===== config.mk =====
export PLATFORM = ihp-sg13g2
export DESIGN_NAME = ex_hazard_ctrl
export DESIGN_NICKNAME = d
export VERILOG_FILES = /design/src/rtl/ex_hazard_ctrl_pkg.sv /design/src/rtl/hz_loaduse_det.sv /design/src/rtl/ex_hazard_ctrl.sv
export SDC_FILE = /design/constraint.sdc
export NUM_CORES = 1
export LEC_CHECK = 0
export BUFFER_PORTS_ARGS = -buffer_cell sg13g2_buf_4
export CAP_MARGIN = 20
export CORE_MARGIN = 20
export CORE_UTILIZATION = 40
export CTS_CLUSTER_DIAMETER = 50
export CTS_CLUSTER_SIZE = 6
export DETAILED_ROUTE_END_ITERATION = 8
export HOLD_SLACK_MARGIN = 0.05
export PLACE_DENSITY_LB_ADDON = 0.25
export SYNTH_ARGS = -nofsm -noshare
export SYNTH_HDL_FRONTEND = slang
export SYNTH_HIERARCHICAL = 1
export SYNTH_SLANG_ARGS = --single-unit

===== constraint.sdc =====
create_clock -name clk -period 1.3 [get_ports clk]
set_input_delay 0.13 -clock clk [delete_from_list [all_inputs] [get_ports clk]]
set_output_delay 0.13 -clock clk [all_outputs]
set_load 0.01 [all_outputs]

===== src/rtl/ex_hazard_ctrl_pkg.sv =====
// Shared types for the execute-stage hazard controller.
// State encodings live here so the top and any debug logic agree on them.
package ex_hazard_ctrl_pkg;

  typedef enum logic [1:0] {
    HZ_RUN   = 2'd0,
    HZ_FLUSH = 2'd1,
    HZ_MEMW  = 2'd2
  } hz_state_e;

  localparam int unsigned REG_IDX_W = 5;
  localparam int unsigned FL_CNT_W  = 3;

endpackage


===== src/rtl/hz_loaduse_det.sv =====
// Load-use comparator: flags a decode instruction that reads the register
// a load in execute has not yet produced. Purely combinational.
module hz_loaduse_det
  import ex_hazard_ctrl_pkg::*;
(
  input  logic [REG_IDX_W-1:0] rs1,
  input  logic [REG_IDX_W-1:0] rs2,
  input  logic                 use_rs1,
  input  logic                 use_rs2,
  input  logic [REG_IDX_W-1:0] wreg,
  input  logic                 is_load,
  output logic                 hit
);

  logic match_rs1;
  logic match_rs2;

  // x0 is hardwired to zero, so a load targeting it can never create a hazard.
  assign match_rs1 = use_rs1 && (rs1 == wreg);
  assign match_rs2 = use_rs2 && (rs2 == wreg);
  assign hit       = is_load && (wreg != '0) && (match_rs1 || match_rs2);

endmodule


===== src/rtl/ex_hazard_ctrl.sv =====
// Pipeline hazard controller: load-use bubbles, branch flushes and memory
// freezes for the IF/ID, ID/EX and EX/MEM registers, plus debug counters.
module ex_hazard_ctrl
  import ex_hazard_ctrl_pkg::*;
#(
  parameter int unsigned FLUSH_LEN = 2,
  parameter int unsigned CNT_W     = 16
) (
  input  logic                 clk,
  input  logic                 rst,
  input  logic [REG_IDX_W-1:0] id_rs1,
  input  logic [REG_IDX_W-1:0] id_rs2,
  input  logic                 id_use_rs1,
  input  logic                 id_use_rs2,
  input  logic [REG_IDX_W-1:0] ex_wreg,
  input  logic                 ex_is_load,
  input  logic                 ex_branch_taken,
  input  logic                 mem_req,
  input  logic                 mem_ready,
  output logic                 pc_keep,
  output logic                 ifid_keep,
  output logic                 ifid_nop,
  output logic                 idex_keep,
  output logic                 idex_nop,
  output logic                 exmem_keep,
  output logic                 busy,
  output logic [CNT_W-1:0]     stall_cnt,
  output logic [CNT_W-1:0]     flush_cnt
);

  localparam logic [FL_CNT_W-1:0] FL_INIT = FL_CNT_W'(FLUSH_LEN - 1);

  hz_state_e            state_q, state_d, eff_state;
  logic [FL_CNT_W-1:0]  fl_cnt_q, fl_cnt_d;
  logic [CNT_W-1:0]     stall_cnt_q, stall_cnt_d;
  logic [CNT_W-1:0]     flush_cnt_q, flush_cnt_d;
  logic                 lu, mw, freeze, flush, lu_stall, flush_evt;

  hz_loaduse_det u_lu (
    .rs1     (id_rs1),
    .rs2     (id_rs2),
    .use_rs1 (id_use_rs1),
    .use_rs2 (id_use_rs2),
    .wreg    (ex_wreg),
    .is_load (ex_is_load),
    .hit     (lu)
  );

  // NOTE: every signal written here gets a default first, so no latch is inferred.
  always_comb begin
    mw = mem_req && !mem_ready;

    // The cycle MEM_WAIT sees mem_ready behaves like the state it resumes,
    // so a re-presented branch or a pending flush cycle is acted on at once.
    eff_state = state_q;
    if (state_q == HZ_MEMW && mem_ready) begin
      eff_state = (fl_cnt_q != '0) ? HZ_FLUSH : HZ_RUN;
    end

    freeze   = mw || (state_q == HZ_MEMW && !mem_ready);
    flush    = !freeze && ((eff_state == HZ_RUN && ex_branch_taken) ||
                           eff_state == HZ_FLUSH);
    lu_stall = !freeze && !flush && eff_state == HZ_RUN && lu;

    pc_keep    = !rst && (freeze || lu_stall);
    ifid_keep  = !rst && (freeze || lu_stall);
    idex_keep  = !rst && freeze;
    exmem_keep = !rst && freeze;
    ifid_nop   = !rst && flush;
    idex_nop   = !rst && (flush || lu_stall);
    busy       = !rst && (state_q != HZ_RUN);

    state_d   = eff_state;
    fl_cnt_d  = fl_cnt_q;
    flush_evt = 1'b0;
    unique case (eff_state)
      HZ_RUN: begin
        if (mw) begin
          state_d = HZ_MEMW;
        end else if (ex_branch_taken) begin
          flush_evt = 1'b1;
          if (FLUSH_LEN > 1) begin
            state_d  = HZ_FLUSH;
            fl_cnt_d = FL_INIT;
          end
        end
      end
      HZ_FLUSH: begin
        if (mw) begin
          state_d = HZ_MEMW;
        end else if (fl_cnt_q <= FL_CNT_W'(1)) begin
          state_d  = HZ_RUN;
          fl_cnt_d = '0;
        end else begin
          fl_cnt_d = fl_cnt_q - FL_CNT_W'(1);
        end
      end
      HZ_MEMW: state_d = HZ_MEMW;
      default: state_d = HZ_RUN;
    endcase

    stall_cnt_d = stall_cnt_q;
    if (pc_keep && !(&stall_cnt_q)) stall_cnt_d = stall_cnt_q + CNT_W'(1);
    flush_cnt_d = flush_cnt_q;
    if (flush_evt && !(&flush_cnt_q)) flush_cnt_d = flush_cnt_q + CNT_W'(1);
  end

  // NOTE: sequential state uses non-blocking assignments so all flops update together.
  always_ff @(posedge clk) begin
    if (rst) begin
      state_q     <= HZ_RUN;
      fl_cnt_q    <= '0;
      stall_cnt_q <= '0;
      flush_cnt_q <= '0;
    end else begin
      state_q     <= state_d;
      fl_cnt_q    <= fl_cnt_d;
      stall_cnt_q <= stall_cnt_d;
      flush_cnt_q <= flush_cnt_d;
    end
  end

  assign stall_cnt = stall_cnt_q;
  assign flush_cnt = flush_cnt_q;

endmodule


======== After elaboration in Yosys (flattened, before gate mapping) ========
Cells that the tools add are included.
storage, ports and cells
  flip-flop bits (word level) ............. 37
  output and inout port bits .............. 39
  bits of input ports ..................... 23
  logic and storage cells ................. 69
operators by class
  eq/ne operators ......................... 8
  add/sub/neg operators ................... 3
  order comparisons ....................... 1
  multiplexer cells ....................... 15
  reduce and logical (&&, ||, !) cells .... 38
operator list
  cell                     number
  $add A16 B1 Y16 const B  2
  $reduce_and A16 Y1       2
  $logic_and A1 B1 Y1      19
  $mux W3                  4
  $eq A5 B5 Y1             2
  $mux W2                  5
  $logic_not A1 Y1         6
  $ne A2 B2 Y1 const B     3
  $pmux W2 S3              1
  $pmux W3 S2              1
  $logic_or A1 B1 Y1       5
  $reduce_bool A5 Y1       1
  $eq A2 B2 Y1 const B     2
  $mux W1                  4
  $reduce_and A4 Y1        1
  $reduce_bool A2 Y1       2
  $le A3 B1 Y1 const B     1
  $reduce_bool A3 Y1       1
  $sub A3 B1 Y3 const B    1
  $eq A2 B1 Y1 const B     1
  $logic_not A2 Y1         1

======== Longest topological paths before layout ========
Gate-level depths: netlist (run 1).
  word-level depth ........................ 14
  mapped depth ............................ 9
  depth with buffers taken out ............ 8

======== Hierarchy ========
Netlist (run 1), hierarchy kept.
modules (own cells, without submodules)
  module          cells an instance  sequential area each (µm²)  area an instance (µm²)  times used
  ex_hazard_ctrl  258                1812.6                      4076.9                  1
  hz_loaduse_det  17                 0.0                         239.5                   1

======== Worst setup path after synthesis (run 1) ========
OpenSTA, ideal clock, no wires.
  path kind ............................... in2reg
  start point ............................. input id_rs1[4]
  end point ............................... register stall_cnt_q[8] (netlist: stall_cnt[8])
  data required time ...................... 1178 ps
  buffers on the path ..................... 1
  cell stages on the path ................. 9
  data arrival time ....................... 1213 ps
  slack ................................... -35 ps
  setup time .............................. 122 ps
  cells stage by stage .................... xor2_1 nor4_2 nand3_1 a21oi_1 and4_1 a21oi_2 buf_2 nor3_2 mux2_1
on the way
  longest elaborated chain between the ends .. 8
ends and longest elaborated chain
  element               RTL line               RTL
  from (decl)           ex_hazard_ctrl.sv:11   input logic [REG_IDX_W-1:0] id_rs1,
  $eq A5 B5 Y1          hz_loaduse_det.sv:19   assign match_rs1 = use_rs1 && (rs1 == wreg);
  $logic_and A1 B1 Y1   hz_loaduse_det.sv:19
  $logic_or A1 B1 Y1    hz_loaduse_det.sv:21   assign hit = is_load && (wreg != '0) && (match_rs1 || match_rs2);
  $logic_and A1 B1 Y1   hz_loaduse_det.sv:21
  via lu                ex_hazard_ctrl.sv:37   logic lu, mw, freeze, flush, lu_stall, flush_evt;
  $logic_and A1 B1 Y1   ex_hazard_ctrl.sv:63   lu_stall = !freeze && !flush && eff_state == HZ_RUN && lu;
  $logic_or A1 B1 Y1    ex_hazard_ctrl.sv:65   pc_keep = !rst && (freeze || lu_stall);
  $logic_and A1 B1 Y1   ex_hazard_ctrl.sv:65
  $logic_and A1 B1 Y1   ex_hazard_ctrl.sv:103  if (pc_keep && !(&stall_cnt_q)) stall_cnt_d = stall_cnt_q + CNT_W'(1);
  to (signal assigned)  ex_hazard_ctrl.sv:118  stall_cnt_q <= stall_cnt_d;
  to (decl)             ex_hazard_ctrl.sv:35   logic [CNT_W-1:0] stall_cnt_q, stall_cnt_d;
The timed path passes the listed nets, and every way through them passes these cells.
A chain may end at the register's enable or synchronous reset.

======== Worst setup path after layout (run 1) ========
  start point ............................. input ex_wreg[4]
  end point ............................... register stall_cnt_q[10] (netlist: stall_cnt[10])
on the way
  longest elaborated chain between the ends .. 8
  elaborated cells on any way between the ends .. 12
  those cells by class .................... eq/ne: 2; reduce/logical: 10
ends and longest elaborated chain
  element                                 RTL line                                    RTL
  from (decl)                             ex_hazard_ctrl.sv:15                        input logic [REG_IDX_W-1:0] ex_wreg,
  $eq A5 B5 Y1 (on tied branches)         hz_loaduse_det.sv:19, hz_loaduse_det.sv:20
  $logic_and A1 B1 Y1 (on tied branches)  hz_loaduse_det.sv:19, hz_loaduse_det.sv:20
  $logic_or A1 B1 Y1                      hz_loaduse_det.sv:21
  $logic_and A1 B1 Y1 *                   hz_loaduse_det.sv:21
  via lu                                  ex_hazard_ctrl.sv:37
  $logic_and A1 B1 Y1 *                   ex_hazard_ctrl.sv:63
  $logic_or A1 B1 Y1 *                    ex_hazard_ctrl.sv:65
  $logic_and A1 B1 Y1 *                   ex_hazard_ctrl.sv:65
  $logic_and A1 B1 Y1 *                   ex_hazard_ctrl.sv:103
Mark *: on every way through the listed nets, which the timed path passes. The rest lies on a longest branch.

==> results of run 1 <==
repair_timing:
action | CTS | global route
endpoints found under the setup margin | 7 | 30
pin swaps | 6 | 14
setup buffers | 7 | 6
cloned | 0 | 0
hold buffers | 0 | 0
gates resized for setup | 9 | 14
layer usage:
| metal | up-vias | GRT usage | share of wire |
|---|---|---|---|
| Metal4 | 0 | 0 | 0.018 |
| Metal5 | - | 0 | 0 |
| Metal2 | 1029 | 0.1728 | 0.60 |
| Metal3 | 41 | 0.08575 | 0.38 |
| Metal1 | 1271 | - | - |
through the flow:
| step | hold WS (ps) | utilization | power, mW | setup TNS [ps] | worst slack, ps |
|---|---|---|---|---|---|
| detailed placement | 321.4 | 0.5515 | 1.799 | -3253 | -242.0 |
| global route | 159.6 | 0.5905 | 2.421 | -1479 | -135.1 |
| floorplan | 281.7 | - | 1.699 | 0 | 7.669 |
| CTS | 148.9 | 0.5746 | 2.328 | -208.0 | -41.64 |
| finish | 161.6 | 0.5905 | 2.338 | -606.2 | -83.58 |
| global placement | 318.3 | 0.5515 | 1.793 | -2418 | -186.8 |
flip-flops by register name, summed over array words and instances, names as in the netlist:
name,count
fl_cnt_q,3
flush_cnt,16
stall_cnt,16
state_q,2
worst paths after layout:
check / from / depth (start not counted) / end / slack [ps]
worst max-delay path: ex_wreg[4] / 12 / stall_cnt[10]$_SDFFE_PP0P_ / -80
worst min-delay path: mem_ready / 3 / state_q[1]$_SDFF_PP0_ / 160
worst max register to register: state_q[1]$_SDFF_PP0_ / 8 / stall_cnt[14]$_SDFFE_PP0P_ / 0
worst min register to register: flush_cnt[10]$_SDFFE_PP0P_ / 2 / flush_cnt[10]$_SDFFE_PP0P_ / 330
layout by cell type, fill, tap and decap left out, types with 8 or more instances in the layout:
cell type	count
buf_4	71
inv_1	19
nor2_1	24
buf_1	43
tiehi	37
or3_1	8
nand2_1	15
nand3_1	11
mux2_1	15
nand4_1	14
dfrbpq_1	35
xor2_1	8
a21oi_1	17
o21ai_1	23
nor2b_1	13
area by class of cell:
cell class	instances	area share
multi-input cells	206	0.3794
clock buffers	9	0.02171
flip-flops and latches	37	0.3019
tie cells	37	0.04463
repair buffers	117	0.2352
inverters	16	0.01448
clock inverters	3	0.002714
logic make-up after synthesis:
family,after synthesis,synth area share
and+or+nand+nor,130,0.3052
AOI/OAI and AO/OA,50,0.1131
DFF,37,0.4199
buffers and inverters,31,0.06011
muxes,15,0.06305
xor gates and xnor gates,11,0.03699
other,1,0.001681
worst max-delay path: cells and delay by family:
family | cells | cell delay, ps
simple gates | 4 | 620
buf+inv | 4 | 360
compound gates | 3 | 260
xor+xnor | 1 | 110
power groups by stage:
stage	logic (mW)	clock network [mW]	registers, mW
floorplan	0.115	0	1.58
global placement	0.211	0	1.58
detailed placement	0.217	0	1.58
CTS	0.224	0.541	1.56
global route	0.270	0.587	1.56
finish	0.247	0.526	1.56
==> flow_summary.json, run 1 <==
{
  "slowest_delay_ps": 170,
  "yosys_warnings": 4,
  "ys_top_cells_by_area": "dfrbpq_1, mux2_1, o21ai_1",
  "drt-total-wl_um": 9405,
  "finalCritPeriodShare": 1.064,
  "htreeDepth": 3,
  "synth_common_cells": "dfrbpq_1, nor2_1, o21ai_1",
  "clkTransAtPathRegs_ps": 40,
  "worst_pin_slew_ps": 274.1,
  "finalMaxSlewViolations": 0,
  "gp_congestion": 0.4917,
  "detail_route.wl_per_cell_um": 22.13,
  "cts_buffers": 9,
  "seq_area_um2": 1816,
  "synth.cell_area_um2": 4316,
  "die_height_um": 143.9,
  "yosys_register_bits": 37,
  "die_w_um": 143.9,
  "final_area_um2": 6017,
  "drt-metal2-wl_um": 5644,
  "maxSlewHeadroom": 0.8907,
  "p_clk_frac": 0.225,
  "arrival_ps": 1480,
  "initial_core_util": 0.4236,
  "status": "finished, violations left",
  "swShare": 0.1697,
  "ir_drop_uv": 4072,
  "setup_viol": 14,
  "place_inst": 400,
  "cp-start-kind": "primary input",
  "placed_area_um2": 5619,
  "rows": 26,
  "drive_gt1_frac": 0.2494,
  "fmax_ghz": 0.7228,
  "via_per_inst": 5.508,
  "leakagePower_nw": 293.4,
  "dr_wl_metal4_um": 173,
  "min_path_type": "primary input to flop",
  "fin_crit_ps": 1384,
  "synth_cell_types": 37,
  "cts_tree": "done",
  "io_buffers": 61,
  "grt_overflow": 0,
  "drv_fanout": 0,
  "tap_cells": 0,
  "syn_inst": 275,
  "path_cells": "buf_16 > xor2_1 > nor4_2 > nand3_1 > a21oi_2 > and4_1 > a21oi_2 > buf_2 > buf_2 > buf_4 > or3_1 > a21oi_1",
  "dr_wl_metal3_um": 3587,
  "slowest_stage": "nor4_2",
  "grt_max_degree": 9,
  "antennaDiodeCount": 0,
  "dp_hpwl_um": 7328,
  "final_antenna_net_count": 0,
  "setup_ws_ps": -83.58,
  "insertion_delay_ps": 220,
  "yosys.area.top_type": "dfrbpq_1",
  "combPwrFrac": 0.106,
  "power_density_nw_per_um2": 388.5,
  "clk_path_buf_depth": 2,
  "drtPass1Iterations": 4,
  "multi_input_area_um2": 2283,
  "grt_usage": 0.06202,
  "grt_pass1_wl_um": 14340,
  "grt_pass1_vias": 2278,
  "power_switching_mw": 0.3967,
  "critPathKind": "primary input to flop",
  "failed_checks": "negative setup slack",
  "ios": 62,
  "rsz0062_at_grt": "true",
  "syn2layout_area_growth_pct": 39.39,
  "intPower_mw": 1.941,
  "drc_errors": 0,
  "fin_nets": 447,
  "avgSynthCellArea_um2": 15.70,
  "root_buffer": "buf_4",
  "crit_fanout": 5,
  "fillCellCount": 575,
  "core_um2": 10190,
  "grt_antenna_before_repair": 0,
  "hold_violations": 0,
  "ys_seq_area_frac": 0.4199,
  "first_iter_violations": 204,
  "seq_power_share": 0.669,
  "cp-end-kind": "flop",
  "yosysMostFrequentCell": "dfrbpq_1",
  "synth_top_area_frac": 0.4199,
  "die_area_um2": 20700,
  "skew_ps": 3.948,
  "clock-sinks": 37,
  "vias": 2341,
  "worstPathRequired_ps": 1400,
  "cap_viol_max_count": 0,
  "final_cells": 425,
  "yosys_most_used_dff": "dfrbpq_1"
}
Note: power is estimated with default switching activity, not from simulation.
==> inputs of run 2 (changes only) <==
==> constraint.sdc (replaced) <==
create_clock -name clk -period 1.3 [get_ports clk]
set_input_delay 0.195 -clock clk [delete_from_list [all_inputs] [get_ports clk]]
set_output_delay 0.195 -clock clk [all_outputs]
set_load 0.01 [all_outputs]
==> flow_summary.json, run 2 (synthesis results as in run 1) <==
{
  "ff2ff_path_depth": 8,
  "finalCritPeriodShare": 1.112,
  "die_height_um": 143.9,
  "root_buffer": "buf_4",
  "holdBufCountCts": 0,
  "via_per_inst": 5.510,
  "gp_congestion": 0.5722,
  "grt_pass1_vias": 2342,
  "cts_tree": "done",
  "initial_core_util": 0.4236,
  "final_antenna_net_count": 0,
  "layout_commonest_cell": "buf_4",
  "cp-end-kind": "output port",
  "detail_route.wl_per_cell_um": 21.73,
  "drtPass1Iterations": 4,
  "drv_fanout": 0,
  "clock-sinks": 37,
  "worst-path-buf-inv": 3,
  "arrival_ps": 1250,
  "r2r_end": "stall_cnt[8]$_SDFFE_PP0P_",
  "maxSlewHeadroom": 0.9062,
  "rows": 26,
  "cp-start-kind": "primary input",
  "fillCellCount": 567,
  "vias": 2386,
  "startpoint": "id_rs1[3]",
  "die_area_um2": 20700,
  "syn2layout_area_growth_pct": 41.78,
  "skew_ps": 2.351,
  "fin_crit_ps": 1446,
  "htreeDepth": 3,
  "crit_end": "ifid_keep",
  "failed_checks": "negative setup slack",
  "rsz0062_at_grt": "true",
  "path_cells": "buf_4 > xor2_1 > nor4_2 > nand3_1 > a21oi_2 > and4_1 > a21oi_2 > buf_8 > nor2_2 > buf_4",
  "clk_path_buf_depth": 2,
  "crit_fanout": 2,
  "grt_pass1_wl_um": 14350,
  "power_mw": 2.346,
  "tns_ps": -978.5,
  "r2r-start": "state_q[0]$_SDFF_PP0_",
  "tap_cells": 0,
  "dp_hpwl_um": 7214,
  "cts_buffers": 9,
  "die_w_um": 143.9,
  "critPathKind": "primary input to output port",
  "drc_errors": 0,
  "fmax_ghz": 0.6917,
  "post-route-util": 0.6006,
  "cp_top_family": "simple AND/OR/NAND/NOR gates",
  "leakagePower_nw": 287.8,
  "grt_max_degree": 9,
  "ios": 62,
  "cap_viol_max_count": 0,
  "hold_violations": 0,
  "setup_viol": 17,
  "rrSetupSlack_ps": 10,
  "ir_drop_uv": 6358,
  "drive_gt1_frac": 0.2448,
  "worst_pin_slew_ps": 235.1,
  "grt_overflow": 0,
  "mostFrequentLayoutCells": "buf_4, buf_1, tiehi",
  "core_um2": 10190,
  "clkTransAtPathRegs_ps": 40,
  "slowest_delay_ps": 180,
  "status": "finished, violations left",
  "io_buffers": 61,
  "worstPathRequired_ps": 1110,
  "finalMaxSlewViolations": 0,
  "power_density_nw_per_um2": 383.4,
  "grt_antenna_before_repair": 0,
  "path_depth": 10,
  "drt-total-wl_um": 9408,
  "antennaDiodeCount": 0,
  "insertion_delay_ps": 220,
  "slowest_stage": "and4_1",
  "grt_usage": 0.06177,
  "first_iter_violations": 140,
  "fin_hold_ws_ps": 217.2,
  "min_path_type": "primary input to flop",
  "setup_ws_ps": -145.8,
  "fin_nets": 455
}
-- run 2: routing by layer --
layer | vias to the layer above | track usage | wire (um)
Metal5 | - | 0 | 0
Metal4 | 0 | 0 | 202
Metal3 | 44 | 0.09555 | 3998
Metal2 | 1053 | 0.1589 | 5207
Metal1 | 1289 | - | -
-- run 2: repair_timing --
action	CTS	global route
setup endpoints to repair	12	29
setup buffers	12	8
pin swaps	14	13
gates resized for setup	19	15
-- run 2: area by class of cell --
cell class,instances,area (um2),share of cell area
multi-input combinational,206,2304,0.3765
sequential,37,1820,0.2974
timing repair buffer,125,1493,0.2440
tie,37,268.5,0.04388
clock buffer,9,130.6,0.02135
inverter,16,87.09,0.01423
clock inverter,3,16.33,0.002668
-- run 2: how the worst min path moves through the flow --
| stage | to | cells past startpoint | slack, ps | start |
|---|---|---|---|---|
| final | state_q[1]$_SDFF_PP0_ | 3 | 220 | mem_ready |
| after floorplan | fl_cnt_q[2]$_SDFFE_PP0P_ | 2 | 290 | fl_cnt_q[2]$_SDFFE_PP0P_ |
| after detailed placement | fl_cnt_q[2]$_SDFFE_PP0P_ | 2 | 310 | fl_cnt_q[2]$_SDFFE_PP0P_ |
| after global placement | fl_cnt_q[2]$_SDFFE_PP0P_ | 2 | 310 | fl_cnt_q[2]$_SDFFE_PP0P_ |
| after global routing | state_q[1]$_SDFF_PP0_ | 3 | 200 | mem_ready |
| after CTS | state_q[1]$_SDFF_PP0_ | 3 | 210 | mem_ready |
-- run 2: worst register-to-register path, delay by kind of cell, from the launching register on --
kind,cells,stage delay [ps]
AOI/OAI and AO/OA,2,310
buffers and inverters,3,260
DFF,1,220
muxes,1,170
and+or+nand+nor,2,220
-- run 2: metrics by stage --
stage	instances	instance area, um2	setup WS, ps
3_3_place_gp	403	5659	-238.7
6_report	433	6120	-145.8
2_1_floorplan	311	4634	-58.15
3_5_place_dp	403	5659	-263.8
4_1_cts	427	6022	-172.6
5_1_grt	433	6120	-201.8
-- run 2: power breakdown --
group,total [mW],switching (mW),internal [mW]
Combinational,0.256,0.125,0.131
Clock,0.527,0.267,0.261
Sequential,1.56,0.00641,1.56
Total,2.35,0.398,1.95
